This design was run with a modified .lib file in place of the original IHP SG13G2 PDK's. Gate delays, capacitances and power were changed (see the excerpt below), so these are not the results of the original IHP SG13G2. The PDK's .lef, .gds and wire RC files are unchanged.

==> src/rtl/mdu_pkg.sv <==
// Shared definitions for the iterative multiply/divide unit: op and state encodings,
// default operand width and small decode helpers.
package mdu_pkg;

  localparam int MDU_WIDTH = 32;

  typedef enum logic [1:0] {
    MDU_MULT  = 2'b00,
    MDU_MULTU = 2'b01,
    MDU_DIV   = 2'b10,
    MDU_DIVU  = 2'b11
  } mdu_op_e;

  typedef enum logic [1:0] {
    S_IDLE = 2'b00,
    S_CALC = 2'b01,
    S_FIX  = 2'b10,
    S_DONE = 2'b11
  } mdu_state_e;

  function automatic int mdu_cnt_width(input int w);
    return $clog2(w) + 1;
  endfunction

  function automatic logic mdu_is_div(input mdu_op_e o);
    return (o == MDU_DIV) || (o == MDU_DIVU);
  endfunction

  function automatic logic mdu_is_signed(input mdu_op_e o);
    return (o == MDU_MULT) || (o == MDU_DIV);
  endfunction

endpackage

==> src/rtl/mdu_datapath.sv <==
// One iteration of the unsigned magnitude loop: shift-add for multiply,
// subtract-restore for divide, both on the 2*WIDTH accumulator.
module mdu_datapath
  import mdu_pkg::*;
#(
  parameter int WIDTH = MDU_WIDTH
) (
  input  logic                 is_div_i,
  input  logic [2*WIDTH-1:0]   acc_i,
  input  logic [WIDTH-1:0]     opnd_i,
  output logic [2*WIDTH-1:0]   acc_o
);

  logic [WIDTH:0] sum;
  logic [WIDTH:0] rem_sh;
  logic [WIDTH:0] diff;

  // Multiply: acc = {partial product, remaining multiplier bits}.
  // Divide:   acc = {partial remainder, remaining dividend / quotient bits}.
  always_comb begin
    sum    = {1'b0, acc_i[2*WIDTH-1:WIDTH]} + {1'b0, opnd_i};
    rem_sh = acc_i[2*WIDTH-1:WIDTH-1];
    diff   = rem_sh - {1'b0, opnd_i};
    acc_o  = acc_i;
    if (is_div_i) begin
      if (!diff[WIDTH]) acc_o = {diff[WIDTH-1:0], acc_i[WIDTH-2:0], 1'b1};
      else              acc_o = {acc_i[2*WIDTH-2:0], 1'b0};
    end else begin
      if (acc_i[0]) acc_o = {sum, acc_i[WIDTH-1:1]};
      else          acc_o = {1'b0, acc_i[2*WIDTH-1:1]};
    end
  end

endmodule

==> src/rtl/mult_div_unit.sv <==
// Iterative MULT/MULTU/DIV/DIVU unit with architectural HI/LO; fixed 33-edge latency.
// state  | meaning
// S_IDLE | accepts start, MTHI/MTLO
// S_CALC | WIDTH magnitude iterations
// S_FIX  | sign correction, HI/LO write, done pulse issued
// S_DONE | done visible; start ignored
module mult_div_unit
  import mdu_pkg::*;
#(
  parameter int WIDTH = MDU_WIDTH
) (
  input  logic             Clk,
  input  logic             Rst_n,
  input  logic             start,
  input  logic [1:0]       op,
  input  logic [WIDTH-1:0] sourceReg,
  input  logic [WIDTH-1:0] secondaryReg,
  input  logic             hiWrite,
  input  logic             loWrite,
  output logic             busy,
  output logic             done,
  output logic             divByZero,
  output logic [WIDTH-1:0] hi,
  output logic [WIDTH-1:0] lo
);

  localparam int CNT_W = mdu_cnt_width(WIDTH);
  localparam int W2    = 2 * WIDTH;

  mdu_state_e       state_q;
  logic [CNT_W-1:0] count_q;
  logic [W2-1:0]    acc_q, acc_d;
  logic [WIDTH-1:0] opnd_q;
  logic             is_div_q, neg_res_q, neg_rem_q, dbz_q;
  logic [WIDTH-1:0] hi_q, lo_q, hi_d, lo_d;
  logic             done_q, dbz_out_q;

  mdu_op_e          op_e;
  logic             a_neg, b_neg;
  logic [WIDTH-1:0] a_mag, b_mag;
  logic [W2-1:0]    prod;
  logic [WIDTH-1:0] quo, rem;

  assign op_e = mdu_op_e'(op);

  always_comb begin
    a_neg = mdu_is_signed(op_e) & sourceReg[WIDTH-1];
    b_neg = mdu_is_signed(op_e) & secondaryReg[WIDTH-1];
    a_mag = a_neg ? -sourceReg : sourceReg;
    b_mag = b_neg ? -secondaryReg : secondaryReg;
  end

  mdu_datapath #(.WIDTH(WIDTH)) u_datapath (
    .is_div_i (is_div_q),
    .acc_i    (acc_q),
    .opnd_i   (opnd_q),
    .acc_o    (acc_d)
  );

  // Divide by zero leaves the dividend magnitude in the remainder half, so the
  // normal remainder sign rule already reproduces rs; only LO needs forcing.
  always_comb begin
    prod = neg_res_q ? -acc_q : acc_q;
    quo  = acc_q[WIDTH-1:0];
    rem  = acc_q[W2-1:WIDTH];
    hi_d = prod[W2-1:WIDTH];
    lo_d = prod[WIDTH-1:0];
    if (is_div_q) begin
      lo_d = dbz_q ? '1 : (neg_res_q ? -quo : quo);
      hi_d = neg_rem_q ? -rem : rem;
    end
  end

  always_ff @(posedge Clk) begin
    if (!Rst_n) begin
      state_q   <= S_IDLE;
      count_q   <= '0;
      acc_q     <= '0;
      opnd_q    <= '0;
      is_div_q  <= 1'b0;
      neg_res_q <= 1'b0;
      neg_rem_q <= 1'b0;
      dbz_q     <= 1'b0;
      hi_q      <= '0;
      lo_q      <= '0;
      done_q    <= 1'b0;
      dbz_out_q <= 1'b0;
    end else begin
      done_q    <= 1'b0;
      dbz_out_q <= 1'b0;
      case (state_q)
        S_IDLE: begin
          if (hiWrite) hi_q <= sourceReg;
          if (loWrite) lo_q <= sourceReg;
          if (start) begin
            state_q   <= S_CALC;
            count_q   <= '0;
            is_div_q  <= mdu_is_div(op_e);
            neg_res_q <= a_neg ^ b_neg;
            neg_rem_q <= a_neg;
            dbz_q     <= mdu_is_div(op_e) && (secondaryReg == '0);
            if (mdu_is_div(op_e)) begin
              acc_q  <= {{WIDTH{1'b0}}, a_mag};
              opnd_q <= b_mag;
            end else begin
              acc_q  <= {{WIDTH{1'b0}}, b_mag};
              opnd_q <= a_mag;
            end
          end
        end
        S_CALC: begin
          acc_q   <= acc_d;
          count_q <= count_q + CNT_W'(1);
          if (count_q == CNT_W'(WIDTH - 1)) state_q <= S_FIX;
        end
        S_FIX: begin
          hi_q      <= hi_d;
          lo_q      <= lo_d;
          done_q    <= 1'b1;
          dbz_out_q <= dbz_q;
          state_q   <= S_DONE;
        end
        S_DONE:  state_q <= S_IDLE;
        default: state_q <= S_IDLE;
      endcase
    end
  end

  assign busy      = (state_q != S_IDLE);
  assign done      = done_q;
  assign divByZero = dbz_out_q;
  assign hi        = hi_q;
  assign lo        = lo_q;

endmodule

==> config.mk <==
export PLATFORM = ihp-sg13g2
export DESIGN_NAME = mult_div_unit
export DESIGN_NICKNAME = d
export VERILOG_FILES = /design/src/rtl/mdu_pkg.sv /design/src/rtl/mdu_datapath.sv /design/src/rtl/mult_div_unit.sv
export SDC_FILE = /design/constraint.sdc
export NUM_CORES = 1
export LEC_CHECK = 0
export ABC_AREA = 1
export BUFFER_PORTS_ARGS = -buffer_cell sg13g2_buf_2
export CAP_MARGIN = 0
export CORE_UTILIZATION = 45
export CTS_CLUSTER_SIZE = 8
export DETAILED_ROUTE_END_ITERATION = 6
export LIB_FILES = /design/modified/sg13g2_stdcell_typ_1p20V_25C.lib
export PLACE_DENSITY_LB_ADDON = 0.1
export SLEW_MARGIN = 5
export SYNTH_ARGS = -nofsm -noshare
export SYNTH_HDL_FRONTEND = slang
export SYNTH_SLANG_ARGS = --single-unit
export TNS_END_PERCENT = 50
==> constraint.sdc <==
create_clock -name Clk -period 11.5 [get_ports Clk]
set_input_delay 2.3 -clock Clk [delete_from_list [all_inputs] [get_ports Clk]]
set_output_delay 2.3 -clock Clk [all_outputs]
set_load 0.1 [all_outputs]
==> ihp-sg13g2_excerpts/config.mk <==
# Excerpt of ihp-sg13g2/config.mk
# The design's config.mk overrides what is set with ?=.
export DONT_USE_CELLS += \
sg13g2_lgcp_1 \
sg13g2_sighold \
sg13g2_slgcp_1 \
sg13g2_dfrbp_2
export MIN_ROUTING_LAYER    ?= Metal2
export MAX_ROUTING_LAYER    ?= Metal5
==> ihp-sg13g2_excerpts/tech.lef <==
# Excerpt of ihp-sg13g2/lef/sg13g2_tech.lef
LAYER Metal1
  TYPE ROUTING ;
  DIRECTION HORIZONTAL ;
  PITCH 0.42 ;
  WIDTH 0.16 ;
END Metal1
LAYER Metal2
  TYPE ROUTING ;
  DIRECTION VERTICAL ;
  PITCH 0.48 ;
  WIDTH 0.20 ;
END Metal2
LAYER Metal3
  TYPE ROUTING ;
  DIRECTION HORIZONTAL ;
  PITCH 0.42 ;
  WIDTH 0.20 ;
END Metal3
LAYER Metal4
  TYPE ROUTING ;
  DIRECTION VERTICAL ;
  PITCH 0.48 ;
  WIDTH 0.20 ;
END Metal4
LAYER Metal5
  TYPE ROUTING ;
  DIRECTION HORIZONTAL ;
  PITCH 0.42 ;
  WIDTH 0.20 ;
END Metal5
# Excerpt of ihp-sg13g2/lef/sg13g2_stdcell.lef
SITE CoreSite
  CLASS CORE ;
  SIZE 0.48 BY 3.78 ;
END CoreSite
==> ihp-sg13g2_excerpts/setRC.tcl <==
# Excerpt of ihp-sg13g2/setRC.tcl
# kohm/um and pF/um, for estimates until the routed wires are extracted.
set_layer_rc -layer Metal2 -resistance 2.53519E-03 -capacitance 1.69121E-04
set_layer_rc -layer Metal3 -resistance 1.54329E-03 -capacitance 1.82832E-04
set_layer_rc -layer Metal4 -resistance 6.31424E-04 -capacitance 1.66454E-04
set_layer_rc -layer Metal5 -resistance 6.84051E-04 -capacitance 8.57431E-05
set_wire_rc -signal -resistance 2.07259E-03 -capacitance 1.73072E-04
set_wire_rc -clock -resistance 2.48603E-03 -capacitance 1.44812E-04
==> ihp-sg13g2_excerpts/modified/cells.lib <==
/* modified .lib (not the original values) */
/* Excerpt of the modified library that the flow read. Cells: for some kinds of gate, the type with
   the most total area after synthesis (run 1). It also covers part of the worst setup path after
   synthesis (run 1). Delay tables are given for some arcs of that path, cut to the rows and columns
   near its slews and loads. Where several tables fit an arc's edges, the slowest sets its delay;
   tables that set no delay on this path are left out. Further tables are examples, with their first
   few index points only. Everything else is left out. */
/* /design/modified/sg13g2_stdcell_typ_1p20V_25C.lib (modified) */
library (sg13g2_stdcell_typ_1p20V_25C) {
  delay_model : table_lookup;
  capacitive_load_unit (1,pf);
  leakage_power_unit : "1pW";
  time_unit : "1ns";
  voltage_unit : "1V";
  nom_voltage : 1.2;
  power_lut_template (POWER_7x7ds1) {
    variable_1 : input_transition_time;
    variable_2 : total_output_net_capacitance;
  }
  lu_table_template (TIMING_DELAY_7x7ds1) {
    variable_1 : input_net_transition;
    variable_2 : total_output_net_capacitance;
  }
  power_lut_template (passive_POWER_7x1ds1) {
    variable_1 : input_transition_time;
  }
  cell (sg13g2_a21o_1) {
    area : 12.7008;
    pin (X) {
      direction : "output";
      function : "((A1*A2)+B1)";
      timing () {
        related_pin : "A2";
        timing_sense : positive_unate;
        timing_type : combinational;
        when : "!B1";
        cell_fall (TIMING_DELAY_7x7ds1) {
          index_1 ("0.0186, 0.0966");
          index_2 ("0.001, 0.0234");
          values ( \
            "0.0894922, 0.146879", \
            "0.117306, 0.175278" \
          );
        }
      }
    }
    pin (A1) {
      direction : "input";
      capacitance : 0.00380461;
    }
    pin (A2) {
      direction : "input";
      capacitance : 0.00393028;
    }
    pin (B1) {
      direction : "input";
      capacitance : 0.00368428;
    }
  }
  cell (sg13g2_a21oi_1) {
    area : 9.072;
    cell_leakage_power : 104.174;
    pin (Y) {
      direction : "output";
      function : "!((A1*A2)+B1)";
      internal_power () {
        related_pin : "B1";
        rise_power (POWER_7x7ds1) {
          index_1 ("0.0186, 0.0966, 0.174");
          index_2 ("0.001, 0.0234");
          values ( \
            "0.00222683, 0.00267113", \
            "0.0021678, 0.00242401", \
            "0.00232072, 0.002348" \
          );
        }
      }
    }
    pin (A1) {
      direction : "input";
      capacitance : 0.00421949;
    }
    pin (A2) {
      direction : "input";
      capacitance : 0.00426929;
    }
    pin (B1) {
      direction : "input";
      capacitance : 0.00402961;
    }
  }
  cell (sg13g2_and2_1) {
    area : 9.072;
    cell_leakage_power : 246.322;
    pin (X) {
      direction : "output";
      function : "(A*B)";
      timing () {
        related_pin : "A";
        timing_sense : positive_unate;
        timing_type : combinational;
        cell_rise (TIMING_DELAY_7x7ds1) {
          index_1 ("0.0186, 0.0966, 0.174");
          index_2 ("0.001, 0.0234, 0.039");
          values ( \
            "0.0609937, 0.124275, 0.164482", \
            "0.0906082, 0.154785, 0.194922", \
            "0.110042, 0.174979, 0.215324" \
          );
        }
      }
    }
    pin (A) {
      direction : "input";
      capacitance : 0.0029748;
    }
    pin (B) {
      direction : "input";
      capacitance : 0.00296726;
    }
  }
  cell (sg13g2_buf_1) {
    area : 7.2576;
    cell_leakage_power : 113.627;
    pin (X) {
      direction : "output";
      function : "A";
    }
    pin (A) {
      direction : "input";
      capacitance : 0.00242183;
    }
  }
  cell (sg13g2_buf_2) {
    area : 9.072;
    pin (X) {
      direction : "output";
      function : "A";
      timing () {
        related_pin : "A";
        timing_sense : positive_unate;
        timing_type : combinational;
        cell_fall (TIMING_DELAY_7x7ds1) {
          index_1 ("0.0186, 0.0966");
          index_2 ("0.001, 0.0468");
          values ( \
            "0.0494486, 0.0992801", \
            "0.0788362, 0.129721" \
          );
        }
      }
    }
    pin (A) {
      direction : "input";
      capacitance : 0.00280261;
    }
  }
  cell (sg13g2_dfrbpq_1) {
    area : 48.9888;
    cell_leakage_power : 454.359;
    pin (Q) {
      direction : "output";
      function : "IQ";
      timing () {
        related_pin : "CLK";
        timing_sense : non_unate;
        timing_type : rising_edge;
        cell_rise (TIMING_DELAY_7x7ds1) {
          index_1 ("0.0186, 0.0966, 0.174");
          index_2 ("0.001, 0.0234, 0.039");
          values ( \
            "0.24072, 0.341196, 0.407903", \
            "0.29858, 0.399941, 0.466826", \
            "0.33811, 0.439285, 0.506153" \
          );
        }
      }
    }
    pin (CLK) {
      direction : "input";
      capacitance : 0.00301895;
      internal_power () {
        rise_power (passive_POWER_7x1ds1) {
          index_1 ("0.0186, 0.0966");
          values ( \
            "0.0114887, 0.0110869" \
          );
        }
      }
    }
    pin (D) {
      direction : "input";
      capacitance : 0.00154739;
    }
    pin (RESET_B) {
      direction : "input";
      capacitance : 0.00554446;
    }
    ff (IQ,IQN) {
      clear : "RESET_B'";
      clocked_on : "CLK";
      next_state : "D";
    }
  }
  cell (sg13g2_inv_1) {
    area : 5.4432;
    cell_leakage_power : 59.853;
    pin (Y) {
      direction : "output";
      function : "!(A)";
      timing () {
        related_pin : "A";
        timing_sense : negative_unate;
        timing_type : combinational;
        cell_rise (TIMING_DELAY_7x7ds1) {
          index_1 ("0.0186, 0.0966, 0.174");
          index_2 ("0.001, 0.0234");
          values ( \
            "0.0183026, 0.0755582", \
            "0.0354517, 0.113367", \
            "0.0440188, 0.143317" \
          );
        }
      }
    }
    pin (A) {
      direction : "input";
      capacitance : 0.00378503;
    }
  }
  cell (sg13g2_nand2_1) {
    area : 7.2576;
    cell_leakage_power : 110.494;
    pin (Y) {
      direction : "output";
      function : "!(A*B)";
      internal_power () {
        related_pin : "B";
        rise_power (POWER_7x7ds1) {
          index_1 ("0.0186, 0.0966");
          index_2 ("0.001, 0.0234, 0.039");
          values ( \
            "0.00193733, 0.00208386, 0.00205935", \
            "0.00178582, 0.00194866, 0.00195382" \
          );
        }
      }
    }
    pin (A) {
      direction : "input";
      capacitance : 0.00337654;
    }
    pin (B) {
      direction : "input";
      capacitance : 0.0034844;
    }
  }
  cell (sg13g2_nand2b_1) {
    area : 9.072;
    pin (Y) {
      direction : "output";
      function : "!(!A_N*B)";
      timing () {
        related_pin : "B";
        timing_sense : negative_unate;
        timing_type : combinational;
        cell_fall (TIMING_DELAY_7x7ds1) {
          index_1 ("0.0186, 0.0966, 0.174");
          index_2 ("0.001, 0.0234, 0.039");
          values ( \
            "0.038234, 0.133831, 0.198427", \
            "0.0617808, 0.169646, 0.235175", \
            "0.0761802, 0.200819, 0.269614" \
          );
        }
      }
    }
    pin (A_N) {
      direction : "input";
      capacitance : 0.00262335;
    }
    pin (B) {
      direction : "input";
      capacitance : 0.00353968;
    }
  }
  cell (sg13g2_nor2_1) {
    area : 7.2576;
    cell_leakage_power : 152.579;
    pin (Y) {
      direction : "output";
      function : "!(A+B)";
      timing () {
        related_pin : "B";
        timing_sense : negative_unate;
        timing_type : combinational;
        cell_rise (TIMING_DELAY_7x7ds1) {
          index_1 ("0.0186, 0.0966");
          index_2 ("0.001, 0.0234, 0.039");
          values ( \
            "0.0393425, 0.186351, 0.286354", \
            "0.0647333, 0.225539, 0.325653" \
          );
        }
      }
    }
    pin (A) {
      direction : "input";
      capacitance : 0.00364882;
    }
    pin (B) {
      direction : "input";
      capacitance : 0.00350287;
    }
  }
  cell (sg13g2_nor3_1) {
    area : 9.072;
    pin (Y) {
      direction : "output";
      function : "!(A+B+C)";
      timing () {
        related_pin : "C";
        timing_sense : negative_unate;
        timing_type : combinational;
        cell_rise (TIMING_DELAY_7x7ds1) {
          index_1 ("0.0186, 0.0966");
          index_2 ("0.001, 0.0234");
          values ( \
            "0.0610167, 0.284052", \
            "0.0887201, 0.316705" \
          );
        }
      }
    }
    pin (A) {
      direction : "input";
      capacitance : 0.00361318;
    }
    pin (B) {
      direction : "input";
      capacitance : 0.00362671;
    }
    pin (C) {
      direction : "input";
      capacitance : 0.00347851;
    }
  }
  cell (sg13g2_o21ai_1) {
    area : 9.072;
    cell_leakage_power : 183.628;
    pin (Y) {
      direction : "output";
      function : "!((A1+A2)*B1)";
      timing () {
        related_pin : "A2";
        timing_sense : negative_unate;
        timing_type : combinational;
        cell_fall (TIMING_DELAY_7x7ds1) {
          index_1 ("0.0186, 0.0966, 0.174");
          index_2 ("0.001, 0.0234, 0.039");
          values ( \
            "0.0593768, 0.201846, 0.298769", \
            "0.0944741, 0.254799, 0.352973", \
            "0.11366, 0.298455, 0.401282" \
          );
        }
      }
    }
    pin (A1) {
      direction : "input";
      capacitance : 0.00488875;
    }
    pin (A2) {
      direction : "input";
      capacitance : 0.00484387;
    }
    pin (B1) {
      direction : "input";
      capacitance : 0.00465396;
    }
  }
  cell (sg13g2_or2_2) {
    area : 10.8864;
    cell_leakage_power : 228.642;
    pin (X) {
      direction : "output";
      function : "(A+B)";
    }
    pin (A) {
      direction : "input";
      capacitance : 0.00255433;
    }
    pin (B) {
      direction : "input";
      capacitance : 0.00237498;
    }
  }
  cell (sg13g2_or3_1) {
    area : 12.7008;
    pin (X) {
      direction : "output";
      function : "(A+B+C)";
      timing () {
        related_pin : "C";
        timing_sense : positive_unate;
        timing_type : combinational;
        cell_fall (TIMING_DELAY_7x7ds1) {
          index_1 ("0.0186, 0.0966, 0.174");
          index_2 ("0.001, 0.0234");
          values ( \
            "0.15319, 0.25481", \
            "0.192175, 0.294679", \
            "0.223536, 0.327818" \
          );
        }
      }
    }
    pin (A) {
      direction : "input";
      capacitance : 0.002698;
    }
    pin (B) {
      direction : "input";
      capacitance : 0.00262874;
    }
    pin (C) {
      direction : "input";
      capacitance : 0.0024992;
    }
  }
  cell (sg13g2_tiehi) {
    area : 7.2576;
    cell_leakage_power : 69.0987;
    pin (L_HI) {
      direction : "output";
      function : "1";
    }
  }
  cell (sg13g2_xnor2_1) {
    area : 14.5152;
    cell_leakage_power : 190.872;
    pin (Y) {
      direction : "output";
      function : "!(A^B)";
      timing () {
        related_pin : "A";
        timing_sense : non_unate;
        timing_type : combinational;
        cell_rise (TIMING_DELAY_7x7ds1) {
          index_1 ("0.0186, 0.0966, 0.174");
          index_2 ("0.001, 0.0234, 0.039");
          values ( \
            "0.0582038, 0.199464, 0.295691", \
            "0.0876734, 0.233884, 0.330501", \
            "0.105981, 0.263613, 0.361064" \
          );
        }
      }
    }
    pin (A) {
      direction : "input";
      capacitance : 0.00730833;
    }
    pin (B) {
      direction : "input";
      capacitance : 0.0066148;
    }
  }
}
# results with the modified .lib
* Word level (Yosys, flattened, before mapping)
Index checks and enable logic that the tools add are counted.
Operators by class: multiplexer cells 25, reduce and logical (&&, ||, !) cells 15, $add $sub $neg 8, eq/ne operators 10, bitwise gates (word level) 3
Operators with widths (count):
- $mux 32 | 11
- $mux 64 | 5
- $neg 32->32 | 4
- $pmux 32 s2 | 2
- $pmux 64 s2 | 1
- $neg 64->64 | 1
- $add 32x32->33 | 1
- $sub 33x32->33 | 1
- $logic_not 32->1 | 1
- $pmux 6 s2 | 1
- $reduce_and 2->1 | 6
- $eq 2x2->1 const B | 4
- $ne 2x2->1 const B | 4
- $pmux 2 s4 | 1
- $add 6x1->6 const B | 1
- $eq 6x5->1 const B | 1
- $mux 6 | 1
- $reduce_bool 2->1 | 3
- $logic_not 2->1 | 2
- $mux 2 | 2
- $and 1x1->1 | 2
- $eq 2x1->1 const B | 1
- $logic_or 1x1->1 | 2
- $logic_and 1x1->1 | 1
- 2 further kinds | 2
Storage, ports and cells: register bits 174, input port bits 71

* Logic depth before layout (Yosys ltp)
Gate-level depths: netlist (run 1).
word-level depth 7, depth in mapped cells 46

* By module
A second synthesis (run 1) with hierarchy kept.
Unflattened totals: cells, all modules 2384, area, all modules 28018.7 um^2
Modules (own cells, without submodules):
- mult_div_unit | cells an instance 1509, area each 20365.5 um^2, times used 1
- mdu_datapath | cells an instance 875, area each 7653.1 um^2, times used 1

* Worst setup path before layout (run 1)
Ideal clock, no wire load.
path kind in2reg, start input port secondaryReg[1], end register acc_q[31], path slack 5677 ps, library setup time 209 ps, buffers on the path 2, stages on the path 31, arrival 5614 ps, required time 11291 ps, cell sequence nor2_1 > nand3_1 > or2_2 > buf_2 > or3_1 > or2_2 > buf_2 > nor3_1 > nand2b_1 > nor2_1 > nand2b_1 > nor2_1 > nand2b_1 > nor2_2 > nand2b_1 > nor3_1 > nand2b_1 > nor2_1 > nand2b_1 > nor2_1 > nand2b_1 > nor2_1 > nand2b_1 > nor2_1 > nand2b_1 > nor2_1 > nand2b_1 > nor2_1 > o21ai_1 > a21o_1 > a221oi_1
Between the ends: cells in the longest elaborated chain, start to end 5
Ends and longest elaborated chain:
- start: declaration | line mult_div_unit.sv:17 | input logic [WIDTH-1:0] secondaryReg,
- $neg 32->32 | line mult_div_unit.sv:50 | b_mag = b_neg ? -secondaryReg : secondaryReg;
- $mux 32 | line mult_div_unit.sv:50
- $mux 32 | line mult_div_unit.sv:102 | if (mdu_is_div(op_e)) begin
- $mux 64 | line mult_div_unit.sv:95 | if (start) begin
- $pmux 64 s2 | line mult_div_unit.sv:91 | case (state_q)
- end signal: assignment | line mult_div_unit.sv:103 | acc_q <= {{WIDTH{1'b0}}, a_mag};
- end signal: assignment | line mult_div_unit.sv:106 | acc_q <= {{WIDTH{1'b0}}, b_mag};
- end: declaration | line mult_div_unit.sv:32 | logic [W2-1:0] acc_q, acc_d;
No other way between the ends. The select of a mux whose other input is x is not followed. A chain may end at the register's enable or synchronous reset.

* Worst setup path in the final report (run 1)
start input port secondaryReg[0], end register acc_q[30]
Same word-level chain as after synthesis.

* Cells and area after synthesis (run 1), for the excerpt's cell types
Cells by type:
- dfrbpq_1 | count 174, area of all instances 8524.1 um^2
- nand2_1 | count 475, area of all instances 3447.4 um^2
- a21oi_1 | count 294, area of all instances 2667.2 um^2
- inv_1 | count 262, area of all instances 1426.1 um^2
- o21ai_1 | count 152, area of all instances 1378.9 um^2
- xnor2_1 | count 90, area of all instances 1306.4 um^2
- buf_1 | count 167, area of all instances 1212.0 um^2
- nor2_1 | count 162, area of all instances 1175.7 um^2
- nand2b_1 | count 111, area of all instances 1007.0 um^2
- a21o_1 | count 26, area of all instances 330.2 um^2
- nor3_1 | count 26, area of all instances 235.9 um^2
- and2_1 | count 10, area of all instances 90.7 um^2
- buf_2 | count 6, area of all instances 54.4 um^2
- or2_2 | count 2, area of all instances 21.8 um^2
- or3_1 | count 1, area of all instances 12.7 um^2
- tiehi | count 1, area of all instances 7.3 um^2
- other types (22) | count 399, area of all instances 4807.9 um^2
- all cells | count 2358, area of all instances 27705.7 um^2

* Worst setup path after synthesis (run 1), arc by arc
Ideal clock, no wire load.
Start of the path: path kind in2reg, input arrival 2.3000 ns
Arc by arc:
- nor2_1 | timing arc A->Y, transitions fall->rise, slew at the input 0.0000 ns, fanout 3, load 0.0112 pF, cell delay 0.1056 ns, arrival at the output 2.4056 ns
- nand3_1 | timing arc A->Y, transitions rise->fall, slew at the input 0.1197 ns, fanout 2, load 0.0056 pF, cell delay 0.1071 ns, arrival at the output 2.5128 ns
- or2_2 | timing arc B->X, transitions fall->fall, slew at the input 0.0874 ns, fanout 1, load 0.0028 pF, cell delay 0.2006 ns, arrival at the output 2.7134 ns
- buf_2 | timing arc A->X, transitions fall->fall, slew at the input 0.0455 ns, fanout 3, load 0.0103 pF, cell delay 0.0698 ns, arrival at the output 2.7832 ns
- or3_1 | timing arc C->X, transitions fall->fall, slew at the input 0.0243 ns, fanout 2, load 0.0056 pF, cell delay 0.1772 ns, arrival at the output 2.9603 ns
- or2_2 | timing arc B->X, transitions fall->fall, slew at the input 0.0574 ns, fanout 1, load 0.0028 pF, cell delay 0.1827 ns, arrival at the output 3.1430 ns
- buf_2 | timing arc A->X, transitions fall->fall, slew at the input 0.0451 ns, fanout 3, load 0.0101 pF, cell delay 0.0694 ns, arrival at the output 3.2124 ns
- nor3_1 | timing arc C->Y, transitions fall->rise, slew at the input 0.0241 ns, fanout 2, load 0.0073 pF, cell delay 0.1255 ns, arrival at the output 3.3379 ns
- nand2b_1 | timing arc B->Y, transitions rise->fall, slew at the input 0.1437 ns, fanout 2, load 0.0067 pF, cell delay 0.1008 ns, arrival at the output 3.4388 ns
- nor2_1 | timing arc B->Y, transitions fall->rise, slew at the input 0.0665 ns, fanout 2, load 0.0073 pF, cell delay 0.0985 ns, arrival at the output 3.5372 ns
- nand2b_1 | timing arc B->Y, transitions rise->fall, slew at the input 0.0949 ns, fanout 2, load 0.0067 pF, cell delay 0.0888 ns, arrival at the output 3.6260 ns
- nor2_1 | timing arc B->Y, transitions fall->rise, slew at the input 0.0604 ns, fanout 2, load 0.0073 pF, cell delay 0.0962 ns, arrival at the output 3.7222 ns
- [... 7 more ...]
- nor2_1 | timing arc B->Y, transitions fall->rise, slew at the input 0.0604 ns, fanout 2, load 0.0073 pF, cell delay 0.0962 ns, arrival at the output 4.5266 ns
- nand2b_1 | timing arc B->Y, transitions rise->fall, slew at the input 0.0938 ns, fanout 2, load 0.0067 pF, cell delay 0.0885 ns, arrival at the output 4.6151 ns
- nor2_1 | timing arc B->Y, transitions fall->rise, slew at the input 0.0603 ns, fanout 2, load 0.0073 pF, cell delay 0.0961 ns, arrival at the output 4.7112 ns
- nand2b_1 | timing arc B->Y, transitions rise->fall, slew at the input 0.0938 ns, fanout 2, load 0.0067 pF, cell delay 0.0885 ns, arrival at the output 4.7996 ns
- nor2_1 | timing arc B->Y, transitions fall->rise, slew at the input 0.0603 ns, fanout 2, load 0.0073 pF, cell delay 0.0961 ns, arrival at the output 4.8958 ns
- nand2b_1 | timing arc B->Y, transitions rise->fall, slew at the input 0.0938 ns, fanout 2, load 0.0067 pF, cell delay 0.0885 ns, arrival at the output 4.9842 ns
- nor2_1 | timing arc B->Y, transitions fall->rise, slew at the input 0.0603 ns, fanout 2, load 0.0063 pF, cell delay 0.0897 ns, arrival at the output 5.0740 ns
- nand2b_1 | timing arc B->Y, transitions rise->fall, slew at the input 0.0858 ns, fanout 2, load 0.0067 pF, cell delay 0.0857 ns, arrival at the output 5.1597 ns
- nor2_1 | timing arc B->Y, transitions fall->rise, slew at the input 0.0596 ns, fanout 2, load 0.0085 pF, cell delay 0.1044 ns, arrival at the output 5.2641 ns
- o21ai_1 | timing arc A2->Y, transitions rise->fall, slew at the input 0.1042 ns, fanout 2, load 0.0065 pF, cell delay 0.1360 ns, arrival at the output 5.4001 ns
- a21o_1 | timing arc A2->X, transitions fall->fall, slew at the input 0.0868 ns, fanout 1, load 0.0041 pF, cell delay 0.1218 ns, arrival at the output 5.5219 ns
- a221oi_1 | timing arc B1->Y, transitions fall->rise, slew at the input 0.0279 ns, fanout 1, load 0.0015 pF, cell delay 0.0920 ns, arrival at the output 5.6140 ns
At the end point: arrival 5.6140 ns, required time 11.2910 ns, path slack 5.6770 ns

# results with the modified .lib
==> results of run 1 <==
[cell usage after synthesis (all sizes together)]
cell	number	share of area (%)
dfrbpq	174	31
a221oi	34	1.8
a22oi	102	4.0
dlygate4sd2	1	0.052
inv	276	5.6
a21o	26	1.2
and2	10	0.33
nor2	175	4.8
or2	2	0.079
xnor2	90	4.7
and4	1	0.052
o21ai	152	5.0
and3	2	0.092
nand3	116	3.8
xor2	26	1.4
nand3b	9	0.41
nor3	29	1.0
nand2	479	13
or3	1	0.046
nand4	10	0.39
tiehi	1	0.026
nand2b	113	3.7
nor2b	36	1.2
a21oi	295	9.7
buf	193	7.1
nor4	5	0.20
[path summary, 6_finish.rpt]
check	start	endpoint	slack [ns]	cells after the start
worst max-delay path	secondaryReg[0]	acc_q[30]$_SDFFE_PN0P_	5.30	31
worst min-delay path	count_q[3]$_SDFFE_PN0P_	count_q[3]$_SDFFE_PN0P_	0.43	2
worst max register to register	acc_q[0]$_SDFFE_PN0P_	hi[25]$_SDFFE_PN0P_	6.39	31
worst min register to register	count_q[3]$_SDFFE_PN0P_	count_q[3]$_SDFFE_PN0P_	0.43	2
[layout make-up]
cell class                      count  area, µm²  share of cell area (%)
Inverter                          276       1560                    5.03
Timing Repair Buffer              306       2470                    7.95
Sequential cell                   174       8520                    27.4
Clock buffer                       63       1630                    5.25
Multi-Input combinational cell   1713      15600                    50.3
Tie cell                          174       1260                    4.06
[cell families after synthesis]
family                 count (synthesis)  share of synthesized area (%)
AND/OR/NAND/NOR                      988                           28.7
other                                  1                         0.0262
XOR/XNOR                             116                           6.08
buffers and inverters                470                           12.8
flip-flops                           174                           30.8
AO/OA/AOI/OAI                        609                           21.6
[worst min-delay path, cell delays in order, from the launching register on]
cell	delay, ns
dfrbpq_1	0.28
a21oi_1	0.05
nor3_1	0.05
[per-layer routing]
metal	vias to the layer above	global-route usage (%)
Metal4	6	0.338
Metal2	7620	29.3
Metal1	8332	-
Metal3	510	21.2
Metal5	-	0
[where the power goes]
| group | internal, µW | total, µW | switching (µW) |
|---|---|---|---|
| clock network | 480 | 715 | 233 |
| logic | 177 | 614 | 437 |
| registers | 928 | 970 | 42.5 |
[sequential cells by signal (all words and copies together) (netlist names)]
signal	cells
acc_q	64
hi	32
lo	32
opnd_q	32
count_q	6
state_q	2
dbz_q	1
divByZero	1
done	1
is_div_q	1
neg_rem_q	1
neg_res_q	1
[metrics by stage]
| stage | cell area (µm²) | hold slack, ns |
|---|---|---|
| floorplan | 29000 | 0.391 |
| global placement | 29400 | 0.407 |
| detailed placement | 29400 | 0.419 |
| CTS | 31100 | 0.431 |
| global route | 31100 | 0.454 |
| finish | 31100 | 0.430 |
==> results.yml, run 1 <==
place:
  place_congestion: 0.546
  port_buffers: 137
  place_ws_ns: 5.08
  dpl.cell_count: 2643
  hpwl_um: 64600
power:
  leakagePower_uw: 2.31
  irDropWorstVdd_v: 0.00626
  powerDensity_nw_per_um2: 74.0
  finalPower_uw: 2300
routing:
  post-route-drc-count: 0
  metal4_length_um: 3830
  highest_layer: "Metal5"
  post_drt_wl_per_cell_um: 28.8
  drt-metal2-wl_um: 37400
  firstDrtPassIters: 5
  via_per_inst: 6.09
  dr_wl_metal3_um: 36600
  vias: 16500
  drt_iter0_markers: 1136
  ant_nets: 0
  wirelength_um: 77800
cts:
  cts_tree: "done"
  insertion_delay_ns: 0.31
  htreeDepth: 5
  cts_resized: 0
  clk_pin_slew_ns: 0.02
  hold_buffers: 0
  cts_sinks: 174
  cts_buffer_depth: 3
  cts_buffers: 49
  postCtsSetupRepairBufs: 0
  root_buffer: "buf_8"
logic_synthesis:
  synthCells: 2358
  netlist_area_um2: 27700
  yosysWarnings: 1
  ys_ff_latch: 174
  synth_area_per_cell_um2: 11.8
  synth.distinct_cells: 38
  ys_seq_area_share_pct: 30.8
timing:
  fin_crit_sh_pct: 53.9
  hold_viol_final: 0
  setup_slack_ns: 5.30
  finalMaxSlewViolations: 0
  setup_viol: 0
  rsz0062_at_grt: "no"
  skew_ns: 0.00900
  max_clock_freq_ghz: 0.161
  slew_headroom_pct: 78.4
  min_period_ns: 6.20
  worstMarginPinSlew_ns: 0.541
  drv_fanout: 1
  setup_tns_ns: 0
global_route:
  grt_start_max_net_pins: 17
  antenna_found_initial: 0
  grt_usage_pct: 12.5
  grt-ovfl-total: 0
  grt_pass1_vias: 16300
  grt_first_pass_wirelength_um: 115000
floorplan:
  coreArea_um2: 60900
  die_area_um2: 80200
  die_y_um: 283
  start_util_pct: 45.5
  nWellTaps: 0
  io_pins: 138
  rows: 65
  die_w_um: 283
min_path:
  holdCritPathClass: "register to register"
cells_and_area:
  final_common_cell: "nand2_1"
  syn2layout_area_growth_pct: 12.2
  layout-drive-gt1-share_pct: 8.83
  final.fill_count: 3811
  layout_common_cells: "nand2_1, a21oi_1, inv_1, dfrbpq_1, tiehi"
  fin_util_pct: 51.1
  diodes: 0
  nNetsFinal: 2765
  fin_cells: 2706
setup_path:
  arrival_ns: 6.29
  worstSetupStartpointType: "input pin"
  max_stage_delay_ns: 0.24
  cp-end-kind: "register"
  critPathSlowestCell: "or2_2"
  critical-path-top-delay-family: "simple AND/OR/NAND/NOR gates"
  criticalPathCategory: "input pin to register"
  crit_top_cell: "nand2b_1"
  crit_fanout: 4
  path_buf_inv: 1
  required_ns: 11.59
job:
  drv_cap: 0
outcome:
  outcome: "complete, but fails checks"
  violations: "fanout limit"
No activity file was read; power rests on OpenSTA's default activity.
==> inputs of run 2 (changes only) <==
==> constraint.sdc (replaced) <==
create_clock -name Clk -period 5.37 [get_ports Clk]
set_input_delay 1.074 -clock Clk [delete_from_list [all_inputs] [get_ports Clk]]
set_output_delay 1.074 -clock Clk [all_outputs]
set_load 0.1 [all_outputs]
# results with the modified .lib
==> results.yml, run 2 (same netlist as run 1, synthesis figures left out) <==
cells_and_area:
  nNetsFinal: 2768
  largest-register: "acc_q"
  final_common_cell: "nand2_1"
  layout_common_cells: "nand2_1, a21oi_1, inv_1, dfrbpq_1, tiehi"
  syn2layout_area_growth_pct: 12.3
  largest_reg_flops: 64
  layout-drive-gt1-share_pct: 8.90
  final.fill_count: 3856
  diodes: 0
floorplan:
  start_util_pct: 45.5
  die_y_um: 283
  coreArea_um2: 60900
  nWellTaps: 0
  rows: 65
  die_w_um: 283
  die_area_um2: 80200
  io_pins: 138
global_route:
  grt_first_pass_wirelength_um: 116000
  antenna_found_initial: 0
  metal2_usage_pct: 29.3
  grtUsagemetal3_pct: 21.3
  top_usage_layer: "Metal2"
  grt_usage_pct: 12.6
  grt_start_max_net_pins: 17
  grt-ovfl-total: 0
  metal4_usage_pct: 0.515
  grt_pass1_vias: 16400
setup_path:
  max_stage_delay_ns: 0.50
  cp-end-kind: "register"
  required_ns: 5.46
  crit_top_cell: "nor2_2"
  criticalPathCategory: "register to register"
  crit_fanout: 7
  arrival_ns: 5.03
  critPathSlowestCell: "dfrbpq_1"
  worstSetupStartpointType: "register"
  critical-path-top-delay-family: "simple AND/OR/NAND/NOR gates"
  path_buf_inv: 5
timing:
  setup_slack_ns: 0.433
  drv_fanout: 1
  skew_ns: 0.00989
  worstMarginPinSlew_ns: 0.681
  min_period_ns: 4.94
  setup_viol: 0
  fin_crit_sh_pct: 91.9
  max_clock_freq_ghz: 0.203
  rsz0062_at_grt: "no"
  setup_tns_ns: 0
  hold_viol_final: 0
  slew_headroom_pct: 72.8
  finalMaxSlewViolations: 0
place:
  place_congestion: 0.544
  hpwl_um: 65100
  place_ws_ns: 0.169
  port_buffers: 137
routing:
  ant_nets: 0
  vias: 16600
  metal4_length_um: 4570
  post-route-drc-count: 0
  drt_iter0_markers: 1033
  drt-metal2-wl_um: 36800
  post_drt_wl_per_cell_um: 28.8
  firstDrtPassIters: 4
  dr_wl_metal3_um: 36200
  via_per_inst: 6.13
  wirelength_um: 78000
min_path:
  holdCritPathClass: "register to register"
cts:
  clk_pin_slew_ns: 0.02
  cts_buffer_depth: 3
  cts_buffers: 49
  hold_buffers: 0
  cts_sinks: 174
  root_buffer: "buf_8"
  insertion_delay_ns: 0.31
  cts_tree: "done"
  htreeDepth: 5
  postCtsSetupRepairBufs: 0
outcome:
  outcome: "complete, but fails checks"
  violations: "fanout limit"
power:
  irDropWorstVdd_v: 0.00333
  finalPower_uw: 4930
  leakagePower_uw: 2.30
  powerDensity_nw_per_um2: 158
job:
  drv_cap: 0
-- run 2: cell count changes in the layout (fill, tap and decap cells not counted) --
cell	change
buf_1	+3
nor3_2	+1
nand2b_2	+1
nand2b_1	-1
nor3_1	-1
-- run 2: worst min-delay path, cell delays in order (launching register included) --
cell and delay, ns:
dfrbpq_1 0.27, a21oi_1 0.05, nor3_1 0.05
-- run 2: path summary, 6_finish.rpt --
check | slack (ns) | cells after the start | endpoint | startpoint
min | 0.43 | 2 | count_q[3]$_SDFFE_PN0P_ | count_q[3]$_SDFFE_PN0P_
max | 0.43 | 32 | hi[29]$_SDFFE_PN0P_ | acc_q[0]$_SDFFE_PN0P_
max reg2reg | 0.43 | 32 | hi[29]$_SDFFE_PN0P_ | acc_q[0]$_SDFFE_PN0P_
min reg2reg | 0.43 | 2 | count_q[3]$_SDFFE_PN0P_ | count_q[3]$_SDFFE_PN0P_
-- run 2: where the power goes --
part,total (µW),internal [µW],switching (µW)
Sequential,2080,1990,90.1
Combinational,1330,380,945
Clock,1520,1030,493
-- run 2: timing repair --
| action | in CTS | in global routing |
|---|---|---|
| endpoints found under the setup margin | 0 | 4 |
| gates resized for setup | 0 | 2 |
| endpoints found under the hold margin | 0 | 0 |
-- run 2: stage by stage --
step	cells	cell area (µm²)	util, %	hold slack (ns)
5_1_grt	2709	31100	51.1	0.454
6_report	2709	31100	51.1	0.428
3_5_place_dp	2646	29500	48.4	0.417
3_3_place_gp	2646	29500	48.4	0.404
4_1_cts	2709	31100	51.1	0.427
2_1_floorplan	2531	29000	-	0.391
-- run 2: cell type report --
type                       instances  area (µm²)  area share (%)
inverter                         276        1560            5.02
tie                              174        1260            4.06
clock buffer                      63        1630            5.24
sequential                       174        8520            27.4
timing repair buffer             309        2490            8.01
multi-input combinational       1713       15600            50.3
-- run 2: layer usage --
metal	share of wire, %	up-vias
Metal2	47	7652
Metal3	46	621
Metal1	-	8329
Metal5	0.44	-
Metal4	5.9	17
